`src/rtl/rf_wr_arbiter_pkg.sv`:
```
// Shared widths and state encoding for the register-file write-port arbiter.
package rf_wr_arbiter_pkg;

    localparam int unsigned CPU_REGNO_WIDTH = 5;
    localparam int unsigned CPU_REG_WIDTH   = 32;

    typedef enum logic {
        ARB_IDLE  = 1'b0,
        ARB_FORCE = 1'b1
    } arb_state_e;

endpackage

```
`src/rtl/rf_wr_arbiter.sv`:
```
// Register-file write-port arbiter: writeback has priority, MDU results fill free or stalled slots.
// Optional starvation guard (forced one-cycle stall) enabled by defining RF_WR_ARB_STARVE_EN.
module rf_wr_arbiter
    import rf_wr_arbiter_pkg::*;
#(
    parameter int unsigned STARVE_LIMIT = 8,
    parameter int unsigned CNT_WIDTH    = 4
) (
    input  logic                       clk,
    input  logic                       nrst,
    input  logic                       i_exec_stall,
    input  logic                       i_mem_stall,
    input  logic                       i_fetch_stall,
    input  logic [CPU_REGNO_WIDTH-1:0] i_wb_rd_no,
    input  logic [CPU_REG_WIDTH-1:0]   i_wb_rd_val,
    input  logic                       i_mdu_req,
    input  logic [CPU_REGNO_WIDTH-1:0] i_mdu_rd_no,
    input  logic [CPU_REG_WIDTH-1:0]   i_mdu_rd_val,
    output logic                       o_mdu_ack,
    output logic                       o_arb_stall,
    output logic [CPU_REGNO_WIDTH-1:0] o_rf_wr_no,
    output logic [CPU_REG_WIDTH-1:0]   o_rf_wr_val
);

    if (STARVE_LIMIT < 2 || STARVE_LIMIT > (2 ** CNT_WIDTH) - 1) begin : g_bad_limit
        $error("rf_wr_arbiter: STARVE_LIMIT out of range for CNT_WIDTH");
    end

    logic                       arb_stall_q;
    logic                       core_stall;
    logic                       grant;
    logic [CPU_REGNO_WIDTH-1:0] wr_no_q,  wr_no_d;
    logic [CPU_REG_WIDTH-1:0]   wr_val_q, wr_val_d;

    assign core_stall = i_exec_stall | i_mem_stall | i_fetch_stall | arb_stall_q;
    assign grant      = i_mdu_req & ((i_wb_rd_no == '0) | core_stall);

    assign o_mdu_ack   = grant;
    assign o_arb_stall = arb_stall_q;
    assign o_rf_wr_no  = wr_no_q;
    assign o_rf_wr_val = wr_val_q;

    // A stalled writeback stage re-presents its held value after release, so a
    // stalled slot can be handed to the MDU without losing writeback data.
    always_comb begin
        wr_no_d  = wr_no_q;
        wr_val_d = wr_val_q;
        if (grant) begin
            wr_no_d  = i_mdu_rd_no;
            wr_val_d = i_mdu_rd_val;
        end else if (!core_stall) begin
            wr_no_d  = i_wb_rd_no;
            wr_val_d = i_wb_rd_val;
        end else begin
            wr_no_d  = '0;
        end
    end

    always_ff @(posedge clk or negedge nrst) begin
        if (!nrst) begin
            wr_no_q  <= '0;
            wr_val_q <= '0;
        end else begin
            wr_no_q  <= wr_no_d;
            wr_val_q <= wr_val_d;
        end
    end

`ifdef RF_WR_ARB_STARVE_EN
    localparam logic [CNT_WIDTH-1:0] CNT_LAST = CNT_WIDTH'(STARVE_LIMIT - 1);

    arb_state_e           state_q, state_d;
    logic [CNT_WIDTH-1:0] wait_cnt_q, wait_cnt_d;
    logic                 arb_stall_d;

    always_comb begin
        state_d     = state_q;
        wait_cnt_d  = wait_cnt_q;
        arb_stall_d = 1'b0;
        unique case (state_q)
            ARB_IDLE: begin
                if (i_mdu_req && !grant) begin
                    if (wait_cnt_q == CNT_LAST) begin
                        state_d     = ARB_FORCE;
                        arb_stall_d = 1'b1;
                    end else if (wait_cnt_q != '1) begin
                        wait_cnt_d = wait_cnt_q + CNT_WIDTH'(1);
                    end
                end else begin
                    wait_cnt_d = '0;
                end
            end
            // The forced stall guarantees the grant; a dropped req also lands back in IDLE.
            ARB_FORCE: begin
                state_d    = ARB_IDLE;
                wait_cnt_d = '0;
            end
            default: begin
                state_d    = ARB_IDLE;
                wait_cnt_d = '0;
            end
        endcase
    end

    always_ff @(posedge clk or negedge nrst) begin
        if (!nrst) begin
            state_q     <= ARB_IDLE;
            wait_cnt_q  <= '0;
            arb_stall_q <= 1'b0;
        end else begin
            state_q     <= state_d;
            wait_cnt_q  <= wait_cnt_d;
            arb_stall_q <= arb_stall_d;
        end
    end
`else
    assign arb_stall_q = 1'b0;
`endif

endmodule

```
`config.mk`:
```
export PLATFORM = asap7
export DESIGN_NAME = rf_wr_arbiter
export DESIGN_NICKNAME = d
export VERILOG_FILES = /design/src/rtl/rf_wr_arbiter_pkg.sv /design/src/rtl/rf_wr_arbiter.sv
export SDC_FILE = /design/constraint.sdc
export NUM_CORES = 1
export LEC_CHECK = 0
export ABC_AREA = 0
export BUFFER_PORTS_ARGS = -buffer_cell BUFx2_ASAP7_75t_R
export CAP_MARGIN = 20
export CORE_ASPECT_RATIO = 0.6
export CORE_MARGIN = 1.2
export CORE_UTILIZATION = 45
export CORNER = BC
export CTS_CLUSTER_DIAMETER = 30
export DETAILED_ROUTE_END_ITERATION = 8
export GPL_TIMING_DRIVEN = 0
export PLACE_DENSITY_LB_ADDON = 0.3
export RECOVER_POWER = 100
export SYNTH_ARGS = -nofsm -noshare
export SYNTH_HDL_FRONTEND = slang
export SYNTH_SLANG_ARGS = --single-unit
```
`constraint.sdc`:
```
# times in ps, capacitances in fF
create_clock -name clk -period 300 [get_ports clk]
set_input_delay 30 -clock clk [delete_from_list [all_inputs] [get_ports clk]]
set_output_delay 30 -clock clk [all_outputs]
set_load 1 [all_outputs]
```
==> results of run 1 <==
[cells in the mapped netlist]
master       count
INVx1           38
DFFASRHQNx1     37
AND3x1          30
AO21x1          30
NOR2x1          30
AO221x1         23
BUFx2           13
AO221x2          9
AO32x1           5
BUFx3            4
BUFx6f           3
NAND2x1          2
OA211x2          2
AND2x2           1
AND2x4           1
NAND2x2          1
NOR3x2           1
OR3x1            1
OR5x1            1
TIEHIx1          1
TIELOx1          1
[routing by layer]
layer	global-route usage, %	vias up
M7	0	-
M6	0	0
M5	3.47	0
M4	4.69	60
M3	15.8	250
M2	21.6	1553
M1	-	1106
[final cells by class]
| type | count | area [um2] |
|---|---|---|
| tie | 38 | 1.66 |
| buffer | 20 | 1.52 |
| inverter | 38 | 1.66 |
| clock buffer | 8 | 0.729 |
| fill | 395 | 23.0 |
| tap | 46 | 1.34 |
| multi-input combinational | 137 | 14.5 |
| timing repair buffer | 119 | 8.68 |
| sequential | 37 | 14.0 |
[cell families (layout without fill, tap and decap cells)]
| family | Yosys count | after routing | share of synthesized area, % |
|---|---|---|---|
| buffers and inverters | 58 | 185 | 10.6 |
| AOI/OAI and AO/OA | 69 | 69 | 25.7 |
| other | 2 | 38 | 0.273 |
| DFF | 37 | 37 | 43.8 |
| and+or+nand+nor | 68 | 68 | 19.7 |
[report_power, final]
part | total [uW] | switching, uW | internal, uW
clock | 111 | 58.7 | 52.7
sequential | 191 | 16.3 | 175
combinational | 146 | 66.4 | 79.2
total | 448 | 142 | 307
[per-stage QoR]
| stage | instances | hold WS (ps) |
|---|---|---|
| 2_1_floorplan | 270 | 13.1 |
| 3_3_place_gp | 432 | 45.2 |
| 3_5_place_dp | 432 | 44.8 |
| 4_1_cts | 440 | 0.225 |
| 5_1_grt | 443 | 0.176 |
| 6_report | 443 | 1.80 |
[flip-flops by register name (all words and copies together) (netlist names)]
| name | count |
|---|---|
| o_rf_wr_no | 5 |
| o_rf_wr_val | 32 |
[critical path: stages]
cell and delay, ps:
BUFx2 11, BUFx2 13, OR5x1 39, NAND2x2 15
AND2x2 24, BUFx2 25, BUFx2 18
[timing repair]
| action | 4_1_cts | 5_1_grt |
|---|---|---|
| setup buffers | 0 | 0 |
| endpoints found under the hold margin | 0 | 3 |
| hold buffers | 0 | 3 |
[final timing paths]
kind | from | end | slack (ps) | cells after the start
max | i_wb_rd_no[1] | o_mdu_ack | 93 | 7
min | i_wb_rd_no[0] | o_rf_wr_no[0] | 2 | 2
max reg2reg | o_rf_wr_val[23] | o_rf_wr_val[23] | 193 | 3
min reg2reg | o_rf_wr_val[13] | o_rf_wr_val[13] | 69 | 3
max in group asynchronous | nrst | o_rf_wr_val[14] | 259 | 1
min in group asynchronous | nrst | o_rf_wr_val[29] | 3 | 1
==> qor.csv, run 1 <==
stage,metric,value,unit
drt,DRC,0,
final_layout,Final Cell Area,44.1,um2
synthesis,"Avg Cell Area, Syn",0.137,um2
final_layout,layout cell share with drive strength beyond 1,40.8,%
synthesis,Yosys top cell by area,DFFASRHQNx1,
final_layout,antenna cells,0,
power,worst vdd ir,5.36,mV
synthesis,"Seq/Total Area, Yosys",43.8,%
place,Post-DP Area,43.4,um2
synthesis,largest cells by area after synthesis,"DFFASRHQNx1 44%, AO221x1 10%, AND3x1 8.2%",
grt,largest net degree at the start of global routing,38,
drt,DR top layer,M5,
cts,clock root buffer,BUFx4,
timing,setup TNS,0,ps
power,PD cells,10200,nW/um2
die,Rows,23,
final_layout,layout net count,476,
setup_path,CP max FO,10,
timing,Worst slew margin,55.8,%
final_layout,fin util,65.7,%
power,Static Leakage,0.0196,uW
cts,total number of H-tree levels,2,
die,core area,67.1,um2
cts,Max Root-Sink Buffers,2,
timing,RSZ-0062 raised after global routing,no,
die,Die Ht,8.94,um
synthesis,Synth Register Bits,37,
synthesis,Ys Warns,1,
final_layout,"commonest non-fill, non-tap cell in the layout",BUFx2,
place,Place WS,117,ps
die,Die Wd,13.3,um
drt,overall via count from detail_route,2969,
cts,CTS resizes,0,
grt,grt ovf,0,
setup_path,kind of critical path,input port to primary output,
die,die area,119,um2
place,PortBufs,116,
drt,First-pass DRT Iterations,4,
setup_path,Setup crit start kind,input port,
cts,Clock Sinks,37,
grt,vias in the first global route,2875,
drt,DRT M2 WL,346,um
place,DP Wirelength,715,um
job,max cap viols,0,
cts,Clock Latency Late Sink,41,ps
timing,setup ws final,93.0,ps
synthesis,Mapped Area,32.0,um2
timing,Final Max Tran Viols,0,
final_layout,most frequent cells in the layout,"138 x BUFx2, 38 x INVx1, 37 x DFFASRHQNx1, 37 x TIEHIx1",
timing,Final Hold Fails,0,
setup_path,CP Capture Type,primary output,
drt,drt via density,6.70,
timing,Final min period,207,ps
grt,overall routing resource usage,9.21,%
drt,wire length on M3,381,um
die,I/O pin count,119,
timing,worst-margin pin slew,141,ps
cts,CTS buffer count,5,
timing,Fmax achieved,4.83,GHz
synthesis,Gate Count Post-Synth,234,
synthesis,library cells used by synthesis,21,
drt,antenna-violating nets left,0,
drt,Starting DRT DRC Count,130,
status,status,finished clean,
die,initial core utilization,47.8,%
setup_path,CP Data Arrival Time,177,ps
timing,# setup viols final,0,
grt,global-route wire length before repair,1.38,mm
drt,routed wl M4,125,um
synthesis,share of the synthesized area in the top cell type,43.8,%
min_path,Hold WC Path Type,input port to flip-flop,
cts,CTS tree,done,
drt,Avg WL per Cell,2.05,um
timing,final worst path period share,69.0,%
place,GPL Wtd Cong,0.526,
drt,Post-Route WL,908,um
final_layout,Area growth syn-to-layout,37.6,%
cts,"Reg clk slew, reported paths",16,ps
power,total design power,448,uW
setup_path,Crit path required time,270,ps
timing,Fin Clk Skew,0,ps
(Power assumes the default switching activity.)
==> inputs of run 2 (changes only) <==
==> constraint.sdc (replaced) <==
# times in ps, capacitances in fF
create_clock -name clk -period 214 [get_ports clk]
set_input_delay 21.4 -clock clk [delete_from_list [all_inputs] [get_ports clk]]
set_output_delay 21.4 -clock clk [all_outputs]
set_load 1 [all_outputs]
==> run 2 against run 1 <==
Against the previous run:
- first-iteration DRC count increased by 12%
- sequential power increased by 41%
- power increased by 51%
- sequential cell count unchanged
- routed wire length increased by 6.7%
- critical path depth unchanged
- register-to-register slack got worse by 99 ps
- highest routed layer unchanged
- clock skew unchanged
==> qor.csv, run 2 (synthesized netlist as in run 1, its figures left out) <==
stage,metric,value,unit,change
setup_path,CP max FO,10,,unchanged
cts,Clock Sinks,37,,unchanged
final_layout,max FFs per register,32,,unchanged
cts,Max Root-Sink Buffers,2,,unchanged
cts,total number of H-tree levels,2,,unchanged
setup_path,kind of critical path,input port to primary output,,unchanged
timing,Worst slew margin,58.6,%,was 55.8%
min_path,Hold WC Path Type,input port to flip-flop,,unchanged
place,PortBufs,116,,unchanged
place,GPL Wtd Cong,0.526,,unchanged
final_layout,Area growth syn-to-layout,54.2,%,was 37.6%
grt,vias in the first global route,3202,,was 2875
setup_path,Crit path max-delay family,simple AND/OR/NAND/NOR gates,,unchanged
cts,CTS tree,done,,unchanged
drt,Starting DRT DRC Count,145,,was 130
final_layout,antenna cells,0,,unchanged
grt,overall routing resource usage,9.77,%,was 9.21%
setup_path,CP Capture Type,primary output,,unchanged
timing,RSZ-0062 raised after global routing,no,,unchanged
drt,overall via count from detail_route,3318,,was 2969
timing,worst-margin pin slew,133,ps,was 141 ps
cts,"Reg clk slew, reported paths",16,ps,about the same
die,Die Wd,13.3,um,unchanged
drt,DR top layer,M5,,unchanged
cts,CTS buffer count,5,,unchanged
setup_path,buffer and inverter count on the worst path,4,,unchanged
final_layout,layout cell share with drive strength beyond 1,49.9,%,was 40.8%
setup_path,crit path cell chain,BUFx2 -> BUFx2 -> OR5x1 -> NAND2x2 -> AND2x2 -> BUFx6f -> BUFx2,,was BUFx2 -> BUFx2 -> OR5x1 -> NAND2x2 -> AND2x2 -> BUFx2 -> BUFx2
final_layout,Layout fillers,357,,was 395
timing,Fin Clk Skew,0,ps,unchanged
timing,setup TNS,0,ps,unchanged
timing,Hold WS,5.79,ps,was 1.80 ps
status,status,finished clean,,unchanged
setup_path,Slowest cell on crit path,OR5x1,,unchanged
setup_path,Max stage delay on crit path,41,ps,was 39 ps
power,total design power,677,uW,was 448 uW
place,DP Wirelength,715,um,unchanged
timing,Final Hold Fails,0,,unchanged
final_layout,Sequential Area,14.0,um2,unchanged
final_layout,layout net count,548,,was 476
timing,setup ws final,31.3,ps,was 93.0 ps
final_layout,multi-input logic area,14.5,um2,unchanged
grt,largest net degree at the start of global routing,38,,unchanged
drt,DRT M2 WL,342,um,was 346 um
setup_path,Setup crit start kind,input port,,unchanged
drt,DRC,0,,unchanged
cts,clock root buffer,BUFx4,,unchanged
drt,antenna-violating nets left,0,,unchanged
grt,grt ovf,0,,unchanged
die,Rows,23,,unchanged
cts,Clock Latency Late Sink,41,ps,about the same
setup_path,Crit path required time,193,ps,was 270 ps
place,Place WS,47.8,ps,was 117 ps
die,core area,67.1,um2,unchanged
power,PD cells,13700,nW/um2,was 10200 nW/um2
die,initial core utilization,47.8,%,unchanged
setup_path,CP Data Arrival Time,161,ps,was 177 ps
timing,# setup viols final,0,,unchanged
timing,Fmax achieved,5.47,GHz,
drt,routed wl M4,138,um,was 125 um
power,worst vdd ir,8.20,mV,was 5.36 mV
drt,Avg WL per Cell,1.88,um,was 2.05 um
drt,drt via density,6.44,,was 6.70
die,die area,119,um2,unchanged
job,max cap viols,0,,unchanged
grt,global-route wire length before repair,1.49,mm,was 1.38 mm
final_layout,most frequent cells in the layout,"209 x BUFx2, 38 x INVx1, 37 x DFFASRHQNx1, 37 x TIEHIx1",,"was 138 x BUFx2, 38 x INVx1, 37 x DFFASRHQNx1, 37 x TIEHIx1"
final_layout,"commonest non-fill, non-tap cell in the layout",BUFx2,,unchanged
cts,buffer count from post-CTS setup fixing,0,,unchanged
drt,Post-Route WL,969,um,was 908 um
power,Static Leakage,0.0228,uW,was 0.0196 uW
timing,final worst path period share,85.4,%,
timing,Final Max Tran Viols,0,,unchanged
timing,Final min period,183,ps,
drt,First-pass DRT Iterations,4,,unchanged
die,Die Ht,8.94,um,unchanged
drt,wire length on M3,427,um,was 381 um
die,I/O pin count,119,,unchanged
setup_path,most used cell along the critical path,BUFx2,,unchanged
## run 2: worst min-delay path: cells and delay by family
family                 cells  cell delay [ps]
AOI/OAI and AO/OA          1               16
buffers and inverters      2               23
## run 2: power breakdown
| group | switching, uW | internal [uW] |
|---|---|---|
| clock | 83.1 | 73.9 |
| sequential | 23.3 | 245 |
| combinational | 104 | 147 |
## run 2: per-layer routing
| metal | GRT usage [%] | vias to the layer above |
|---|---|---|
| M4 | 4.39 | 64 |
| M3 | 17.4 | 313 |
| M1 | - | 1250 |
| M2 | 22.7 | 1691 |
| M6 | 0 | 0 |
| M7 | 0 | - |
| M5 | 3.69 | 0 |
## run 2: layout make-up
class	instances	area share, %
multi-input combinational	137	29.3
sequential	37	28.4
timing repair buffer	191	28.2
inverter	38	3.36
tie	38	3.36
buffer	20	3.22
tap	46	2.71
clock buffer	8	1.48
## run 2: path summary, 6_finish.rpt
kind                                 startpoint               to  slack [ps]  cells after the start
worst max register to register  o_rf_wr_val[23]  o_rf_wr_val[23]          94                      4
min in group asynchronous                  nrst   o_rf_wr_val[2]          12                      2
worst max-delay path              i_wb_rd_no[0]        o_mdu_ack          31                      7
max in group asynchronous                  nrst  o_rf_wr_val[14]         172                      2
worst min-delay path             i_mdu_rd_no[1]    o_rf_wr_no[1]           6                      3
worst min register to register  o_rf_wr_val[20]  o_rf_wr_val[20]          71                      3
## run 2: through the flow
step | instances | cell area (um2) | utilization, %
after floorplan | 270 | 33.6 | -
after global placement | 432 | 43.4 | 64.7
after detailed placement | 432 | 43.4 | 64.7
after CTS | 512 | 49.4 | 73.7
after global routing | 515 | 49.4 | 73.7
final | 515 | 49.4 | 73.7
## run 2: repair_timing
item / CTS / global route
endpoints found under the hold margin: 37 / 3
hold buffers: 72 / 3
gates resized for setup: 0 / 0
==> inputs of run 3 (changes only) <==
--- a/config.mk
+++ b/config.mk
@@ -8,14 +8,16 @@
 export ABC_AREA = 0
 export BUFFER_PORTS_ARGS = -buffer_cell BUFx2_ASAP7_75t_R
 export CAP_MARGIN = 20
+export CELL_PAD_IN_SITES_DETAIL_PLACEMENT = 1
+export CELL_PAD_IN_SITES_GLOBAL_PLACEMENT = 1
 export CORE_ASPECT_RATIO = 0.6
 export CORE_MARGIN = 1.2
-export CORE_UTILIZATION = 45
+export CORE_UTILIZATION = 36
 export CORNER = BC
 export CTS_CLUSTER_DIAMETER = 30
 export DETAILED_ROUTE_END_ITERATION = 8
 export GPL_TIMING_DRIVEN = 0
-export PLACE_DENSITY_LB_ADDON = 0.3
+export PLACE_DENSITY = 0.92
 export RECOVER_POWER = 100
 export SYNTH_ARGS = -nofsm -noshare
 export SYNTH_HDL_FRONTEND = slang
==> run 3 against run 2 <==
Against the previous run:
- combinational power up 2%
- global-route usage about the same
- sequential share of layout area is 0.059 points lower
- final cell count up 1.2%
- cell area is 0.21% higher
- utilization fell by 15 points
- die area up 19%
- via count rose by 0.24%
- clock skew did not move
- critical path depth did not move
- sequential cell count unchanged
==> qor.csv, run 3 (synthesized netlist as in run 1, its figures left out) <==
stage,metric,value,unit,change
die,core area,84.9,um2,was 67.1 um2
place,dpl cells,438,,was 432
timing,final worst path period share,90.2,%,was 85.4%
final_layout,antenna cells,0,,unchanged
setup_path,CP Capture Type,primary output,,unchanged
power,worst vdd ir,3.43,mV,was 8.20 mV
drt,overall via count from detail_route,3326,,was 3318
cts,total number of H-tree levels,2,,unchanged
place,GPL Wtd Cong,0.570,,was 0.526
die,initial core utilization,37.7,%,was 47.8%
drt,routed wl M4,145,um,was 138 um
cts,buffer count from post-CTS setup fixing,0,,unchanged
drt,DRT M2 WL,410,um,was 342 um
setup_path,Setup crit start kind,input port,,unchanged
cts,CTS resizes,0,,unchanged
cts,Clock Sinks,37,,unchanged
cts,Max Root-Sink Buffers,2,,unchanged
cts,clock root buffer,BUFx4,,unchanged
final_layout,layout cell share with drive strength beyond 1,49.9,%,unchanged
setup_path,Crit path required time,193,ps,about the same
cts,Clock Latency Late Sink,41,ps,about the same
final_layout,Non-Filler Instances,521,,was 515
die,Rows,26,,was 23
timing,Hold WS,5.49,ps,was 5.79 ps
job,max cap viols,0,,unchanged
final_layout,most frequent cells in the layout,"210 x BUFx2, 38 x INVx1, 37 x DFFASRHQNx1, 37 x TIEHIx1",,"was 209 x BUFx2, 38 x INVx1, 37 x DFFASRHQNx1, 37 x TIEHIx1"
cts,CTS tree,done,,unchanged
drt,wire length on M3,513,um,was 427 um
drt,First-pass DRT Iterations,4,,unchanged
place,DP Wirelength,793,um,was 715 um
grt,vias in the first global route,3446,,was 3202
drt,Post-Route WL,1.13,mm,was 969 um
setup_path,CP max FO,10,,unchanged
die,die area,142,um2,was 119 um2
final_layout,"commonest non-fill, non-tap cell in the layout",BUFx2,,unchanged
drt,drt via density,6.38,,was 6.44
timing,setup TNS,0,ps,unchanged
setup_path,kind of critical path,input port to primary output,,unchanged
timing,Worst slew margin,61.2,%,was 58.6%
timing,Final Max Tran Viols,0,,unchanged
final_layout,layout net count,548,,unchanged
cts,CTS buffer count,5,,unchanged
drt,DRC,0,,unchanged
power,Static Leakage,0.0227,uW,was 0.0228 uW
place,PortBufs,116,,unchanged
min_path,Hold WC Path Type,input port to flip-flop,,unchanged
grt,grt ovf,0,,unchanged
die,I/O pin count,119,,unchanged
timing,Final Hold Fails,0,,unchanged
cts,"Reg clk slew, reported paths",16,ps,about the same
timing,# setup viols final,0,,unchanged
timing,Fmax achieved,5.18,GHz,was 5.47 GHz
final_layout,max FFs per register,32,,unchanged
grt,overall routing resource usage,9.76,%,was 9.77%
grt,largest net degree at the start of global routing,38,,unchanged
timing,Fin Clk Skew,0,ps,unchanged
status,status,finished clean,,unchanged
drt,antenna-violating nets left,0,,unchanged
drt,Avg WL per Cell,2.17,um,was 1.88 um
die,Die Wd,14.6,um,was 13.3 um
final_layout,Area growth syn-to-layout,54.5,%,was 54.2%
power,PD cells,13800,nW/um2,was 13700 nW/um2
drt,Starting DRT DRC Count,104,,was 145
timing,worst-margin pin slew,124,ps,was 133 ps
timing,RSZ-0062 raised after global routing,no,,unchanged
timing,Final min period,193,ps,was 183 ps
grt,global-route wire length before repair,1.74,mm,was 1.49 mm
setup_path,CP Data Arrival Time,172,ps,was 161 ps
die,Die Ht,9.71,um,was 8.94 um
-- run 3: changes by cell type in the layout (fill, tap and decap cells not counted) --
cell,delta
BUFx2,+1
BUFx6f,-1
-- run 3: cell type report --
| class | instances | area (um2) |
|---|---|---|
| Tap cell | 52 | 1.52 |
| Fill cell | 688 | 35.4 |
| Timing Repair Buffer | 191 | 13.9 |
| Inverter | 38 | 1.66 |
| Buffer | 20 | 1.52 |
| Sequential cell | 37 | 14.0 |
| Clock buffer | 8 | 0.729 |
| Multi-Input combinational cell | 137 | 14.5 |
| Tie cell | 38 | 1.66 |
-- run 3: critical path: stages --
cell and delay (ps):
BUFx2 11, BUFx2 14, OR5x1 40, NAND2x2 15, AND2x2 24, BUFx2 25
BUFx2 18
-- run 3: path summary, 6_finish.rpt --
| path | from | endpoint | slack (ps) | cells after the start |
|---|---|---|---|---|
| max | i_wb_rd_no[0] | o_mdu_ack | 21 | 7 |
| min in group asynchronous | nrst | o_rf_wr_val[9] | 11 | 2 |
| max in group asynchronous | nrst | o_rf_wr_no[3] | 177 | 2 |
| min | i_mdu_rd_no[2] | o_rf_wr_no[2] | 5 | 3 |
| max reg2reg | o_rf_wr_val[23] | o_rf_wr_val[23] | 94 | 4 |
| min reg2reg | o_rf_wr_val[25] | o_rf_wr_val[25] | 81 | 4 |
-- run 3: report_power, final --
part	switching [uW]	total [uW]	internal [uW]
combinational	108	255	147
sequential	24.2	269	245
clock	86.5	160	73.9
-- run 3: per-layer routing --
| metal | part of all wire (%) | track usage [%] | vias to the layer above |
|---|---|---|---|
| M2 | 36 | 20.4 | 1737 |
| M6 | 0 | 0 | 0 |
| M4 | 13 | 4.67 | 66 |
| M5 | 5.5 | 3.65 | 0 |
| M3 | 45 | 19.0 | 273 |
| M7 | 0 | 0 | - |
| M1 | - | - | 1250 |
-- run 3: what timing repair did --
action / in CTS / in global routing
hold buffers: 74 / 1
hold endpoints to repair: 37 / 1
endpoints found under the setup margin: 0 / 0
-- run 3: metrics by stage --
stage	total power (uW)	utilization, %	worst slack (ps)	cell area, um2
4_1_cts	687	58.6	35.4	49.7
3_3_place_gp	477	51.3	48.6	43.6
3_5_place_dp	481	51.3	47.4	43.6
2_1_floorplan	388	-	68.0	33.6
5_1_grt	708	58.3	16.8	49.5
6_report	684	58.3	21.0	49.5
